File: src/rtl/axi_fetch_if.sv
// Read-address/read-data channels of an AXI4 master plus the AXI4-Stream
// output of the frame fetcher, grouped so the fetcher and its peers share one bundle.
interface axi_fetch_if #(
    parameter int ID_WIDTH   = 8,
    parameter int ADDR_WIDTH = 16,
    parameter int DATA_WIDTH = 32
);
    logic [ID_WIDTH-1:0]   m_axi_arid;
    logic [ADDR_WIDTH-1:0] m_axi_araddr;
    logic [7:0]            m_axi_arlen;
    logic [2:0]            m_axi_arsize;
    logic [1:0]            m_axi_arburst;
    logic                  m_axi_arlock;
    logic [3:0]            m_axi_arcache;
    logic [2:0]            m_axi_arprot;
    logic                  m_axi_arvalid;
    logic                  m_axi_arready;
    logic [ID_WIDTH-1:0]   m_axi_rid;
    logic [DATA_WIDTH-1:0] m_axi_rdata;
    logic [1:0]            m_axi_rresp;
    logic                  m_axi_rlast;
    logic                  m_axi_rvalid;
    logic                  m_axi_rready;
    logic [DATA_WIDTH-1:0] m_axis_tdata;
    logic                  m_axis_tvalid;
    logic                  m_axis_tready;
    logic                  m_axis_tlast;

    modport master (
        output m_axi_arid, m_axi_araddr, m_axi_arlen, m_axi_arsize, m_axi_arburst,
               m_axi_arlock, m_axi_arcache, m_axi_arprot, m_axi_arvalid, m_axi_rready,
               m_axis_tdata, m_axis_tvalid, m_axis_tlast,
        input  m_axi_arready, m_axi_rid, m_axi_rdata, m_axi_rresp, m_axi_rlast,
               m_axi_rvalid, m_axis_tready
    );

    modport slave (
        input  m_axi_arid, m_axi_araddr, m_axi_arlen, m_axi_arsize, m_axi_arburst,
               m_axi_arlock, m_axi_arcache, m_axi_arprot, m_axi_arvalid, m_axi_rready,
               m_axis_tdata, m_axis_tvalid, m_axis_tlast,
        output m_axi_arready, m_axi_rid, m_axi_rdata, m_axi_rresp, m_axi_rlast,
               m_axi_rvalid, m_axis_tready
    );
endinterface

File: src/rtl/axi_fetch.sv
// AXI4 read master: fetches one frame in fixed-length INCR bursts and streams
// it out through a small FIFO, marking the final frame word with tlast.
module axi_fetch #(
    parameter int          ID_WIDTH    = 8,
    parameter int          ADDR_WIDTH  = 16,
    parameter int          DATA_WIDTH  = 32,
    parameter int unsigned BASE_ADDR   = 0,
    parameter int          BURST_LEN   = 16,
    parameter int          TOTAL_WORDS = 1024,
    parameter int          FIFO_DEPTH  = 32
) (
    input logic         m_axi_aclk,
    input logic         m_axi_aresetn,
    input logic         start,
    axi_fetch_if.master bus
);
    localparam int NUM_BURSTS = TOTAL_WORDS / BURST_LEN;
    localparam int PTR_W      = $clog2(FIFO_DEPTH);
    localparam int CNT_W      = PTR_W + 1;
    localparam int BL_W       = $clog2(NUM_BURSTS + 1);
    localparam int WC_W       = $clog2(TOTAL_WORDS + 1);

    localparam logic [CNT_W-1:0]      ROOM_LIMIT  = CNT_W'(FIFO_DEPTH - BURST_LEN);
    localparam logic [ADDR_WIDTH-1:0] BURST_BYTES = ADDR_WIDTH'(BURST_LEN * 4);
    localparam logic [ADDR_WIDTH-1:0] BASE        = ADDR_WIDTH'(BASE_ADDR);
    localparam logic [WC_W-1:0]       LAST_WORD   = WC_W'(TOTAL_WORDS - 1);
    localparam logic [BL_W-1:0]       ALL_BURSTS  = BL_W'(NUM_BURSTS);

    typedef enum logic [2:0] {IDLE, ADDR, DATA, DRAIN, DONE} state_t;

    state_t                state_q, state_d;
    logic [ADDR_WIDTH-1:0] araddr_q;
    logic [BL_W-1:0]       bursts_left;
    logic [WC_W-1:0]       word_cnt;
    logic [DATA_WIDTH-1:0] fifo_mem [FIFO_DEPTH];
    logic [PTR_W-1:0]      wr_ptr, rd_ptr;
    logic [CNT_W-1:0]      fifo_cnt;
    logic                  ar_valid, r_ready, push, pop, last_beat, t_valid;
    logic                  unused_inputs;

    assign unused_inputs = ^{bus.m_axi_rid, bus.m_axi_rresp};

    assign push      = bus.m_axi_rvalid && r_ready;
    assign pop       = t_valid && bus.m_axis_tready;
    assign last_beat = push && bus.m_axi_rlast;
    assign t_valid   = (fifo_cnt != '0);

    // ADDR never receives data, so free space only grows while arvalid waits for arready
    always_comb begin
        state_d  = state_q;
        ar_valid = 1'b0;
        r_ready  = 1'b0;
        case (state_q)
            IDLE:  if (start) state_d = ADDR;
            ADDR: begin
                ar_valid = (fifo_cnt <= ROOM_LIMIT);
                if (ar_valid && bus.m_axi_arready) state_d = DATA;
            end
            DATA: begin
                r_ready = 1'b1;
                if (bus.m_axi_rvalid && bus.m_axi_rlast)
                    state_d = (bursts_left > BL_W'(1)) ? ADDR : DRAIN;
            end
            DRAIN: if (fifo_cnt == '0) state_d = DONE;
            DONE:  if (!start) state_d = IDLE;
            default: state_d = IDLE;
        endcase
    end

    always_ff @(posedge m_axi_aclk or negedge m_axi_aresetn) begin
        if (!m_axi_aresetn) begin
            state_q     <= IDLE;
            araddr_q    <= BASE;
            bursts_left <= '0;
            wr_ptr      <= '0;
            rd_ptr      <= '0;
            fifo_cnt    <= '0;
            word_cnt    <= '0;
        end else begin
            state_q <= state_d;
            if (state_q == IDLE && start) begin
                araddr_q    <= BASE;
                bursts_left <= ALL_BURSTS;
            end else if (last_beat) begin
                araddr_q    <= araddr_q + BURST_BYTES;
                bursts_left <= bursts_left - BL_W'(1);
            end
            if (push) wr_ptr <= wr_ptr + PTR_W'(1);
            if (pop)  rd_ptr <= rd_ptr + PTR_W'(1);
            fifo_cnt <= fifo_cnt + CNT_W'(push) - CNT_W'(pop);
            // Output word index wraps to zero on the last word, ending the frame
            if (pop) word_cnt <= (word_cnt == LAST_WORD) ? '0 : word_cnt + WC_W'(1);
        end
    end

    always_ff @(posedge m_axi_aclk) begin
        if (push) fifo_mem[wr_ptr] <= bus.m_axi_rdata;
    end

    assign bus.m_axi_arid    = '0;
    assign bus.m_axi_araddr  = araddr_q;
    assign bus.m_axi_arlen   = 8'(BURST_LEN - 1);
    assign bus.m_axi_arsize  = 3'b010;
    assign bus.m_axi_arburst = 2'b01;
    assign bus.m_axi_arlock  = 1'b0;
    assign bus.m_axi_arcache = 4'b0011;
    assign bus.m_axi_arprot  = 3'b000;
    assign bus.m_axi_arvalid = ar_valid;
    assign bus.m_axi_rready  = r_ready;
    assign bus.m_axis_tvalid = t_valid;
    assign bus.m_axis_tdata  = t_valid ? fifo_mem[rd_ptr] : '0;
    assign bus.m_axis_tlast  = t_valid && (word_cnt == LAST_WORD);
endmodule

File: src/flat_wrapper.sv
// flat-port wrapper written by rule: the top's interface ports become plain ports
module axi_fetch_flat 
#(
    parameter int          ID_WIDTH    = 8,
    parameter int          ADDR_WIDTH  = 16,
    parameter int          DATA_WIDTH  = 32,
    parameter int unsigned BASE_ADDR   = 0,
    parameter int          BURST_LEN   = 16,
    parameter int          TOTAL_WORDS = 1024,
    parameter int          FIFO_DEPTH  = 32
)
  (m_axi_aclk, m_axi_aresetn, start, bus_m_axi_arid, bus_m_axi_araddr, bus_m_axi_arlen, bus_m_axi_arsize, bus_m_axi_arburst, bus_m_axi_arlock, bus_m_axi_arcache, bus_m_axi_arprot, bus_m_axi_arvalid, bus_m_axi_rready, bus_m_axis_tdata, bus_m_axis_tvalid, bus_m_axis_tlast, bus_m_axi_arready, bus_m_axi_rid, bus_m_axi_rdata, bus_m_axi_rresp, bus_m_axi_rlast, bus_m_axi_rvalid, bus_m_axis_tready);
  axi_fetch_if #(.ID_WIDTH(ID_WIDTH), .ADDR_WIDTH(ADDR_WIDTH), .DATA_WIDTH(DATA_WIDTH)) bus_i ();
  input logic m_axi_aclk;
  input logic m_axi_aresetn;
  input logic start;
  output wire logic [$bits(bus_i.m_axi_arid)-1:0] bus_m_axi_arid;
  output wire logic [$bits(bus_i.m_axi_araddr)-1:0] bus_m_axi_araddr;
  output wire logic [$bits(bus_i.m_axi_arlen)-1:0] bus_m_axi_arlen;
  output wire logic [$bits(bus_i.m_axi_arsize)-1:0] bus_m_axi_arsize;
  output wire logic [$bits(bus_i.m_axi_arburst)-1:0] bus_m_axi_arburst;
  output wire logic [$bits(bus_i.m_axi_arlock)-1:0] bus_m_axi_arlock;
  output wire logic [$bits(bus_i.m_axi_arcache)-1:0] bus_m_axi_arcache;
  output wire logic [$bits(bus_i.m_axi_arprot)-1:0] bus_m_axi_arprot;
  output wire logic [$bits(bus_i.m_axi_arvalid)-1:0] bus_m_axi_arvalid;
  output wire logic [$bits(bus_i.m_axi_rready)-1:0] bus_m_axi_rready;
  output wire logic [$bits(bus_i.m_axis_tdata)-1:0] bus_m_axis_tdata;
  output wire logic [$bits(bus_i.m_axis_tvalid)-1:0] bus_m_axis_tvalid;
  output wire logic [$bits(bus_i.m_axis_tlast)-1:0] bus_m_axis_tlast;
  input wire logic [$bits(bus_i.m_axi_arready)-1:0] bus_m_axi_arready;
  input wire logic [$bits(bus_i.m_axi_rid)-1:0] bus_m_axi_rid;
  input wire logic [$bits(bus_i.m_axi_rdata)-1:0] bus_m_axi_rdata;
  input wire logic [$bits(bus_i.m_axi_rresp)-1:0] bus_m_axi_rresp;
  input wire logic [$bits(bus_i.m_axi_rlast)-1:0] bus_m_axi_rlast;
  input wire logic [$bits(bus_i.m_axi_rvalid)-1:0] bus_m_axi_rvalid;
  input wire logic [$bits(bus_i.m_axis_tready)-1:0] bus_m_axis_tready;
  assign bus_m_axi_arid = bus_i.m_axi_arid;
  assign bus_m_axi_araddr = bus_i.m_axi_araddr;
  assign bus_m_axi_arlen = bus_i.m_axi_arlen;
  assign bus_m_axi_arsize = bus_i.m_axi_arsize;
  assign bus_m_axi_arburst = bus_i.m_axi_arburst;
  assign bus_m_axi_arlock = bus_i.m_axi_arlock;
  assign bus_m_axi_arcache = bus_i.m_axi_arcache;
  assign bus_m_axi_arprot = bus_i.m_axi_arprot;
  assign bus_m_axi_arvalid = bus_i.m_axi_arvalid;
  assign bus_m_axi_rready = bus_i.m_axi_rready;
  assign bus_m_axis_tdata = bus_i.m_axis_tdata;
  assign bus_m_axis_tvalid = bus_i.m_axis_tvalid;
  assign bus_m_axis_tlast = bus_i.m_axis_tlast;
  assign bus_i.m_axi_arready = bus_m_axi_arready;
  assign bus_i.m_axi_rid = bus_m_axi_rid;
  assign bus_i.m_axi_rdata = bus_m_axi_rdata;
  assign bus_i.m_axi_rresp = bus_m_axi_rresp;
  assign bus_i.m_axi_rlast = bus_m_axi_rlast;
  assign bus_i.m_axi_rvalid = bus_m_axi_rvalid;
  assign bus_i.m_axis_tready = bus_m_axis_tready;
  axi_fetch #(.ID_WIDTH(ID_WIDTH), .ADDR_WIDTH(ADDR_WIDTH), .DATA_WIDTH(DATA_WIDTH), .BASE_ADDR(BASE_ADDR), .BURST_LEN(BURST_LEN), .TOTAL_WORDS(TOTAL_WORDS), .FIFO_DEPTH(FIFO_DEPTH)) u_core (.m_axi_aclk(m_axi_aclk), .m_axi_aresetn(m_axi_aresetn), .start(start), .bus(bus_i));
endmodule
File: config.mk
export PLATFORM = asap7
export DESIGN_NAME = axi_fetch_flat
export DESIGN_NICKNAME = d
export VERILOG_FILES = /design/src/rtl/axi_fetch_if.sv /design/src/rtl/axi_fetch.sv /design/src/flat_wrapper.sv
export SDC_FILE = /design/constraint.sdc
export NUM_CORES = 1
export LEC_CHECK = 0
export BUFFER_PORTS_ARGS = -buffer_cell BUFx2_ASAP7_75t_R
export CORE_MARGIN = 3
export CORE_UTILIZATION = 62
export CORNER = BC
export CTS_BUF_LIST = BUFx8_ASAP7_75t_R
export DETAILED_ROUTE_END_ITERATION = 7
export PLACE_DENSITY = 0.85
export SYNTH_ARGS = -nofsm -noshare
export SYNTH_HDL_FRONTEND = slang
export SYNTH_SLANG_ARGS = --single-unit
File: constraint.sdc
# times in ps, capacitances in fF
create_clock -name m_axi_aclk -period 290 [get_ports m_axi_aclk]
set_input_delay 58 -clock m_axi_aclk [delete_from_list [all_inputs] [get_ports m_axi_aclk]]
set_output_delay 58 -clock m_axi_aclk [all_outputs]
set_load 0.5 [all_outputs]
Yosys cells after proc, flatten, opt, wreduce, memory -nomap -nowiden. Memories as Yosys holds them, arrays and structs flattened. Cells that the tools add are included.

Add/sub/neg operators: 7. Order comparisons: 2. Eq/ne operators: 10. Multiplexer cells: 17. Reduce and logical (&&, ||, !) cells: 12.

Operator list (number): $mux W16 (2); $mux W32 (1); $add A16 B7 Y16 const B (1); $mux W3 (5); $pmux W3 S5 (1); $mux W7 (2); $add A11 B1 Y11 const B (1); $eq A11 B10 Y1 const B (1); $mux W11 (1); $add A5 B1 Y5 const B (2); $gt A7 B1 Y1 const B (1); $logic_and A1 B1 Y1 (7); $sub A7 B1 Y7 const B (1); $add A6 B1 Y6 (1); $eq A3 B2 Y1 const B (2); $le A6 B5 Y1 const B (1); $logic_not A6 Y1 (1); $ne A2 B1 Y1 const B (3); $reduce_bool A6 Y1 (1); $sub A6 B1 Y6 (1); $reduce_and A5 Y1 (1); $mux W1 (4); $ne A2 B2 Y1 const B (2); $eq A3 B1 Y1 const B (1); 4 further kinds (4).

Register bits: 53. Memory bits (writable): 1024. Input bits: 49. Output and inout port bits: 81. Memories kept: 1.

Memories: u_core.fifo_mem (words 32, bits a word 32, rd ports 1, clocked after memory_dff 0, wr ports 1, line axi_fetch.sv:35) `logic [DATA_WIDTH-1:0] fifo_mem [FIFO_DEPTH];`.

Longest topological paths before layout. Gate-level depths: netlist (run 1).

Word-level depth: 6. Mapped depth: 11. Depth with buffers taken out: 9.

Worst setup path before layout (run 1). OpenSTA, ideal clock, no wires.

Kind: flip-flop to flip-flop. Start: register u_core.fifo_cnt[1]. End: register u_core.fifo_cnt[4]. Library setup time: 14.7 ps. Arrival time: 263.4 ps. Data required time: 275.3 ps. Path slack: 11.9 ps. Cell stages (with the launch flop): 12. Buffers on the path: 2. Cells stage by stage: DFFASRHQNx1 -> BUFx2 -> AND4x2 -> AO21x1 -> BUFx3 -> XOR2x2 -> NAND2x1 -> FAx1 -> INVx1 -> OR4x1 -> OA21x2 -> XOR2x2.

Word-level cells in the longest chain between the ends: 3. Elaborated cells between the ends (all ways): 4. Classes of those cells: add/sub: 2; reduce/logical: 2.

RTL lines: from (decl) (line axi_fetch.sv:37) `logic [CNT_W-1:0] fifo_cnt;`; from (signal assigned) (line axi_fetch.sv:90) `fifo_cnt <= fifo_cnt + CNT_W'(push) - CNT_W'(pop);`; parallel branches: the longest is 2 deep, another holds $add A6 B1 Y6; $sub A6 B1 Y6 * (line axi_fetch.sv:90).

Every way passes the cells marked *. A chain may end at the register's enable or synchronous reset.

Worst setup path after layout (run 1).
Start: register u_core.rd_ptr[0]. End: output port bus_m_axis_tdata[2].

Word-level cells in the longest chain between the ends: 2.

RTL lines: from (decl) (line axi_fetch.sv:36) `logic [PTR_W-1:0] wr_ptr, rd_ptr;`; from (signal assigned) (line axi_fetch.sv:89) `if (pop) rd_ptr <= rd_ptr + PTR_W'(1);`; $mem_v2 Z32 W32; $mux W32 (line axi_fetch.sv:111) `assign bus.m_axis_tdata = t_valid ? fifo_mem[rd_ptr] : '0;`; to (decl) (line flat_wrapper.sv:27) `output wire logic [$bits(bus_i.m_axis_tdata)-1:0] bus_m_axis_tdata;`.

No other way between the ends.

==> results of run 1 <==
## placed cells by master, fill, tap and decap left out, drive strengths merged, types with 24 or more instances in the layout
master | synthesis | layout
AND2 | 89 | 89
AND3 | 24 | 24
AO21 | 739 | 739
AO32 | 32 | 32
AOI22 | 31 | 31
BUF | 573 | 552
DFFASRHQN | 47 | 47
DFFHQN | 1024 | 1024
INV | 481 | 554
NAND2 | 821 | 821
NOR2 | 681 | 681
OA21 | 365 | 365
OA211 | 484 | 484
OA33 | 95 | 95
OR3 | 43 | 43
TIEHI | 1 | 55
TIELO | 1 | 27
## power by group through the flow
stage / logic, W / clock network, W / registers (W)
after CTS: 0.0126 / 0.00412 / 0.0118
after floorplan: 0.0106 / 0 / 0.0118
final: 0.0127 / 0.00413 / 0.0118
after global placement: 0.0121 / 0 / 0.0119
after detailed placement: 0.0122 / 0 / 0.0120
after global routing: 0.0132 / 0.00430 / 0.0119
## metal layers
metal	track usage	share of wire	vias to the layer above
M4	0.0314	0.16	325
M2	0.274	0.35	26701
M7	0	0	-
M3	0.219	0.47	3583
M1	-	-	18727
M5	0.0187	0.023	4
M6	0	0.00013	0
## flip-flops by register name (all words and copies together) (netlist names)
register / flops
u_core.word_cnt: 11
u_core.bus.m_axi_araddr: 10
u_core.rd_ptr: 5
u_core.wr_ptr: 5
u_core.fifo_cnt: 6
u_core.state_q: 3
u_core.fifo_mem: 1024
u_core.bursts_left: 7
## final timing paths
kind                       depth (start not counted)                     endpoint
max in group asynchronous                          1             u_core.rd_ptr[1]
min                                                1           u_core.word_cnt[9]
min in group m_axi_aclk                            4            u_core.state_q[2]
max reg2reg                                        6      u_core.fifo_mem[24][11]
max                                                8          bus_m_axis_tdata[2]
min reg2reg                                        1  u_core.bus.m_axi_araddr[14]
## worst reg2reg max path, stage delays in order, from the launching register on
cell and delay (ps):
DFFASRHQNx1 58, AND2x4 27, AND4x1 48, AND4x2 55, BUFx3 38, NOR2x1 22
AO21x1 18
## synthesized netlist by cell type, types with 2 or more instances
cell type    number
BUFx4f           16
AND3x1           24
AO21x2          140
XOR2x2           12
DFFHQNx1       1024
AOI21x1           2
OR5x1             5
INVx2             2
OAI21x1           9
AND2x2           88
BUFx2           383
OR3x1            43
OR4x1            19
OA21x2          365
DFFASRHQNx1      47
BUFx12f          15
AO32x1           32
OA33x2           95
AND5x1            3
AND4x1           18
NAND3x1           2
OA211x2         484
AOI22x1          31
INVx1           478
NOR2x1          681
BUFx6f           29
OR2x2             9
NAND2x1         821
AO21x1          599
XNOR2x2          15
BUFx3           130
## per-stage QoR
step           cell area, µm²  hold WS [ps]  setup WS (ps)
2_1_floorplan             731          40.5           11.9
3_3_place_gp              732          42.3          -13.2
3_5_place_dp              732          42.4          -13.5
4_1_cts                   765          2.07          -99.7
5_1_grt                   767          1.29           -108
6_report                  767          5.01           -102
## kinds of logic (layout without fill, tap and decap cells)
family	Yosys count	count (layout)
AO/OA/AOI/OAI	1760	1760
AND/OR/NAND/NOR	1716	1716
flip-flops	1071	1071
buffers and inverters	1054	1106
XOR/XNOR	27	27
other	2	82
adder cells (fa/ha/maj)	1	1
## final cells by class
| class | instances | area (µm²) | area share |
|---|---|---|---|
| Tie cell | 82 | 3.59 | 0.00468 |
| Clock inverter | 72 | 3.48 | 0.00454 |
| Timing Repair inverter | 1 | 0.0583 | 0.0000760 |
| Inverter | 481 | 21.2 | 0.0276 |
| Multi-Input combinational cell | 3504 | 341 | 0.444 |
| Sequential cell | 1071 | 316 | 0.413 |
| Timing Repair Buffer | 417 | 48.6 | 0.0633 |
| Clock buffer | 135 | 23.6 | 0.0308 |
| Tap cell | 313 | 9.13 | 0.0119 |
## timing repair
action | 4_1_cts | 5_1_grt
hold buffers | 1 | 0
resized for setup | 70 | 24
endpoints found under the setup margin | 33 | 33
pin swaps | 24 | 5
setup buffers | 16 | 3
hold endpoints to repair | 2 | 0
cloned | 6 | 1
==> flow_metrics.py, run 1 <==
metrics = {
    "detailed_routing": {
        "ant_nets": 0,
        "via_per_inst": 8.12,
        "drtIter0Drc": 1435,
        "dr_wl_m3_um": 7320,
        "wl_m2_um": 5480,
        "wl_m4_um": 2460,
        "drc": 0,
        "first_pass_iters": 5,
        "finalWirelength_um": 15600,
        "wl_per_cell_um": 2.57,
        "vias": 49340,
    },
    "timing": {
        "grt_setup_unrepaired": "yes",
        "fin_ws_ps": -102,
        "clock_skew_ps": 6.53,
        "tightest_slew_ps": 165,
        "max_freq_mhz": 2550,
        "setup_tns_ps": -2985,
        "maxSlewViolCount": 0,
        "setup_violations": 32,
        "finalCritPeriodShare": 1.35,
        "relSlewSlack": 0.484,
        "final_hold_viol_count": 0,
        "period_minus_slack_ps": 392,
    },
    "finish": {
        "fillers": 5383,
        "utilization": 0.665,
        "final_cells": 6076,
        "drive_gt1_frac": 0.314,
        "syn2layout_area_growth_pct": 5.47,
        "fin_nets": 5724,
        "antenna_cells": 0,
    },
    "placed_design": {
        "routabilityCongestion": 0.584,
        "place_hpwl_um": 10300,
        "dp_cells": 5843,
        "port_buffers": 84,
    },
    "synthesis": {
        "yosys_register_bits": 1071,
        "synth_top_area_frac": 0.411,
        "synth_area_leaders": "DFFHQNx1 (41%), NAND2x1 (9.9%), NOR2x1 (8.2%), OA211x2 (7.8%), AO21x1 (7.2%)",
        "synth_xor_area_frac": 0.00596,
        "ys_seq_area_frac": 0.435,
        "ys_warn_count": 1,
        "synth-simple-area-share": 0.208,
        "synth_flop_cell": "DFFHQNx1",
        "synth_adder_area_share": 0.000281,
        "synth_comb_area_leader": "compound AO/OA/AOI/OAI gates",
        "syn_area_um2": 727,
        "syn_avg_cell_area_um2": 0.129,
        "synth-compound-area-share": 0.254,
        "ys_types": 41,
        "ys_async_sr_fraction": 0.0439,
        "yosysTopAreaCell": "DFFHQNx1",
        "synthCells": 5631,
    },
    "pwr": {
        "leakage_nw": 489,
        "p_sw_w": 0.00924,
        "clockPowerShare": 0.144,
        "peakVddDrop_uv": 11000,
        "swShare": 0.322,
        "p_int_w": 0.0194,
        "design_power_total_w": 0.0287,
        "seqPwrFrac": 0.411,
        "p_per_area_nw_per_um2": 37400,
        "comb_power_share": 0.445,
    },
    "grt": {
        "grt_overflow": 0,
        "grt_max_degree": 48,
        "grt_first_pass_wirelength_um": 23600,
        "grt_use_total": 0.112,
        "grt_pass1_vias": 43222,
    },
    "clock_tree": {
        "h-tree-depth": 3,
        "cts_root_buf": "BUFx8",
        "cts_tree": "done",
        "ctsLongestPathBuffers": 3,
        "cts-buffers-inserted": 116,
        "clkTransAtPathRegs_ps": 12,
        "clock_latency_ps": 79,
        "cts_sinks": 1071,
    },
    "critical_path": {
        "rr_startpoint": "u_core.state_q[0]",
        "arrival_ps": 334,
        "path_buf_inv": 4,
        "path_delay_family": "buffers and inverters",
        "end_kind": "primary output",
        "crit_slowest_cell": "DFFASRHQNx1",
        "worstSetupPathType": "reg2out",
        "critPathMaxFanout": 47,
        "path_cells": "BUFx6f -> BUFx12f -> BUFx10 -> NAND2x1 -> OA211x2 -> OA33x2 -> AO32x1 -> BUFx3",
        "worst_setup_path_start_kind": "flip-flop",
        "crit_required_ps": 232,
        "cp-startpoint": "u_core.rd_ptr[0]",
        "critPathMaxStageDelay_ps": 48,
        "r2r_slack_ps": 19,
    },
    "run": {
        "max_cap_violations": 0,
    },
    "min_path": {
        "hold_class": "in2async",
    },
    "run_status": {
        "status": "finished, violations left",
        "violations": "negative setup slack",
    },
    "die": {
        "die_w_um": 40.2,
        "core_um2": 1150,
        "dieHeight_um": 40.2,
        "rows": 125,
        "io_pins": 130,
        "initial_core_util": 0.630,
        "die-area_um2": 1620,
    },
}
No activity file was read; power rests on OpenSTA's default activity.
==> inputs of run 2 (changes only) <==
--- a/config.mk
+++ b/config.mk
@@ -5,6 +5,7 @@
 export SDC_FILE = /design/constraint.sdc
 export NUM_CORES = 1
 export LEC_CHECK = 0
+export ABC_AREA = 1
 export BUFFER_PORTS_ARGS = -buffer_cell BUFx2_ASAP7_75t_R
 export CORE_MARGIN = 3
 export CORE_UTILIZATION = 62
==> run 2 against run 1 <==
Compared with the run above: the flow still finishes with violations (negative setup slack); sequential power shrank 33%; cell area grew 11%; clock skew grew 0.39 ps; sequential share of layout area shrank 4.1 points; first-iteration DRC count shrank 31%; worst setup slack gained 2.2 ps; total power shrank 11%; critical path depth grew 1; worst hold slack gained 4.1 ps; non-clock buffer count grew 99; core utilization grew 0.82 points; critical endpoint is now bus_m_axis_tdata[8]; largest power group unchanged.
==> flow_metrics.py, run 2 <==
metrics = {
    "critical_path": {
        "path_delay_family": "compound AO/OA/AOI/OAI gates",
        "arrival_ps": 332,
        "critPathMaxFanout": 32,
        "crit_required_ps": 232,
        "crit_top_cell": "OAI21x1",
        "end_kind": "primary output",
        "critPathMaxStageDelay_ps": 58,
        "path_buf_inv": 3,
        "worst_setup_path_start_kind": "flip-flop",
        "worstSetupPathType": "reg2out",
        "path_cells": "INVx3 -> BUFx24 -> AOI21x1 -> OAI21x1 -> OAI21x1 -> OAI21x1 -> OAI21x1 -> NOR2x1 -> BUFx2",
        "crit_slowest_cell": "DFFASRHQNx1",
    },
    "grt": {
        "grt_pass1_vias": 49276,
        "grt_max_degree": 76,
        "grt_use_total": 0.125,
        "grt_overflow": 0,
        "grt_first_pass_wirelength_um": 28000,
    },
    "placed_design": {
        "pre_cts_ws_ps": -9.97,
        "routabilityCongestion": 0.588,
        "place_hpwl_um": 12400,
        "port_buffers": 84,
    },
    "clock_tree": {
        "cts_tree": "done",
        "cts_root_buf": "BUFx8",
        "clkTransAtPathRegs_ps": 12,
        "h-tree-depth": 3,
        "ctsLongestPathBuffers": 3,
        "cts-buffers-inserted": 117,
        "clock_latency_ps": 80,
        "cts_sinks": 1071,
    },
    "synthesis": {
        "synth_top_area_frac": 0.375,
        "yosysTopAreaCell": "DFFHQNx1",
        "synth_adder_area_share": 0.000257,
        "syn_avg_cell_area_um2": 0.131,
        "ys_types": 38,
        "synth-compound-area-share": 0.372,
        "synth_common_cells": "OAI21x1 (1371), DFFHQNx1 (1024), AO21x1 (820)",
        "synth-simple-area-share": 0.138,
        "yosysMostFrequentCell": "OAI21x1",
        "synth_area_leaders": "DFFHQNx1 (38%), OAI21x1 (20%), AO21x1 (9.0%), NAND2x1 (6.0%), NOR2x1 (5.2%)",
        "synth_xor_area_frac": 0.00464,
        "ys_warn_count": 1,
        "ys_async_sr_fraction": 0.0439,
        "synth_comb_area_leader": "compound AO/OA/AOI/OAI gates",
        "yosys_register_bits": 1071,
        "synthCells": 6084,
        "ys_seq_area_frac": 0.398,
        "syn_area_um2": 795,
        "synth_flop_cell": "DFFHQNx1",
    },
    "timing": {
        "grt_setup_unrepaired": "yes",
        "clock_skew_ps": 6.91,
        "relSlewSlack": 0.334,
        "final_hold_viol_count": 0,
        "hold_ws_ps": 9.14,
        "setup_violations": 34,
        "period_minus_slack_ps": 390,
        "max_freq_mhz": 2570,
        "finalCritPeriodShare": 1.34,
        "fin_ws_ps": -99.7,
        "maxSlewViolCount": 0,
        "tightest_slew_ps": 213,
    },
    "detailed_routing": {
        "wl_per_cell_um": 2.87,
        "via_per_inst": 8.47,
        "drtIter0Drc": 991,
        "first_pass_iters": 5,
        "vias": 55859,
        "finalWirelength_um": 18900,
        "drc": 0,
        "ant_nets": 0,
    },
    "die": {
        "rows": 131,
        "dieHeight_um": 41.8,
        "die_w_um": 41.8,
        "core_um2": 1260,
        "die-area_um2": 1750,
        "initial_core_util": 0.629,
        "io_pins": 130,
    },
    "finish": {
        "regMostFlops": "u_core.fifo_mem",
        "layout_common_cells": "OAI21x1 (1371), DFFHQNx1 (1024), AO21x1 (820)",
        "fillers": 6006,
        "fin_nets": 6229,
        "utilization": 0.673,
        "syn2layout_area_growth_pct": 6.98,
        "antenna_cells": 0,
        "layout_commonest_cell": "OAI21x1",
        "largest_register_ffs": 1024,
        "drive_gt1_frac": 0.167,
    },
    "pwr": {
        "p_per_area_nw_per_um2": 30100,
        "leakage_nw": 540,
        "peakVddDrop_uv": 15100,
    },
    "min_path": {
        "hold_class": "in2async",
    },
    "run_status": {
        "violations": "negative setup slack",
        "status": "finished, violations left",
    },
    "run": {
        "max_cap_violations": 0,
    },
}
==> run 2: changes by cell type in the layout (fill, tap and decap cells not counted), moves of 44 or more <==
| cell | change |
|---|---|
| NAND2x2 | +51 |
| OA211x2 | -481 |
| AOI21x1 | +287 |
| INVx1 | -70 |
| OA21x2 | -175 |
| AND2x2 | -44 |
| AOI211x1 | +49 |
| OAI21x1 | +1362 |
| NOR2x1 | -225 |
| OA33x2 | -95 |
| AO21x1 | +221 |
| AO21x2 | -140 |
| NAND2x1 | -282 |
==> run 2: routing by layer <==
layer	wire length, µm	GRT usage	vias to the layer above
M1	-	-	20283
M2	6020	0.289	30680
M3	9310	0.258	4508
M4	3170	0.0362	378
M5	360	0.0197	10
M6	29	0	0
M7	0	0	-
==> run 2: cell type report <==
class	instances	area, µm²	area share
multi-input cells	3958	411	0.483
flip-flops and latches	1071	316	0.372
repair buffers	516	62.8	0.0738
clock buffers	146	25.5	0.0300
inverters	433	19.2	0.0226
well taps	328	9.56	0.0112
tie cells	82	3.59	0.00421
clock inverters	60	3.08	0.00362
==> run 2: cell families (layout without fill, tap and decap cells) <==
group | Yosys count | in the layout
DFF | 1071 | 1071
AOI/OAI and AO/OA | 2734 | 2734
buffers and inverters | 1053 | 1155
and+or+nand+nor | 1200 | 1200
xor gates and xnor gates | 23 | 23
other | 2 | 82
adders and majority gates | 1 | 1
==> run 2: power by group <==
group | internal (W) | total, W | leakage [nW] | switching, W
combinational | 0.00549 | 0.0133 | 369 | 0.00781
clock | 0.00232 | 0.00435 | 23.7 | 0.00203
sequential | 0.00734 | 0.00793 | 148 | 0.000593
total | 0.0152 | 0.0256 | 540 | 0.0104
==> run 2: final timing paths <==
| check | start | end | slack [ps] | cells after the start |
|---|---|---|---|---|
| max | u_core.rd_ptr[2] | bus_m_axis_tdata[8] | -100 | 9 |
| min reg2reg | u_core.fifo_mem[5][9] | u_core.fifo_mem[5][9] | 34 | 1 |
| max reg2reg | u_core.wr_ptr[1] | u_core.fifo_mem[22][12] | 1 | 5 |
| max in group asynchronous | m_axi_aresetn | u_core.rd_ptr[1] | 233 | 2 |
| min in group m_axi_aclk | bus_m_axi_rdata[9] | u_core.fifo_mem[4][9] | 10 | 4 |
| min | m_axi_aresetn | u_core.bus.m_axi_araddr[14] | 9 | 1 |
==> run 2: what timing repair did <==
| action | 4_1_cts | 5_1_grt |
|---|---|---|
| hold buffers | 32 | 0 |
| cloned | 3 | 10 |
| endpoints found under the hold margin | 96 | 0 |
| resized for setup | 80 | 60 |
| pin swaps | 37 | 67 |
| setup buffers | 21 | 15 |
| setup endpoints to repair | 35 | 38 |
==> run 2: stage by stage <==
| step | area, µm² | setup TNS [ps] | instances | total power (W) |
|---|---|---|---|---|
| detailed placement | 808 | -124 | 6310 | 0.0205 |
| finish | 851 | -2707 | 6594 | 0.0256 |
| global route | 851 | -3065 | 6594 | 0.0262 |
| CTS | 845 | -2692 | 6571 | 0.0251 |
| global placement | 808 | -88.7 | 6310 | 0.0204 |
| floorplan | 799 | 0 | 6164 | 0.0181 |
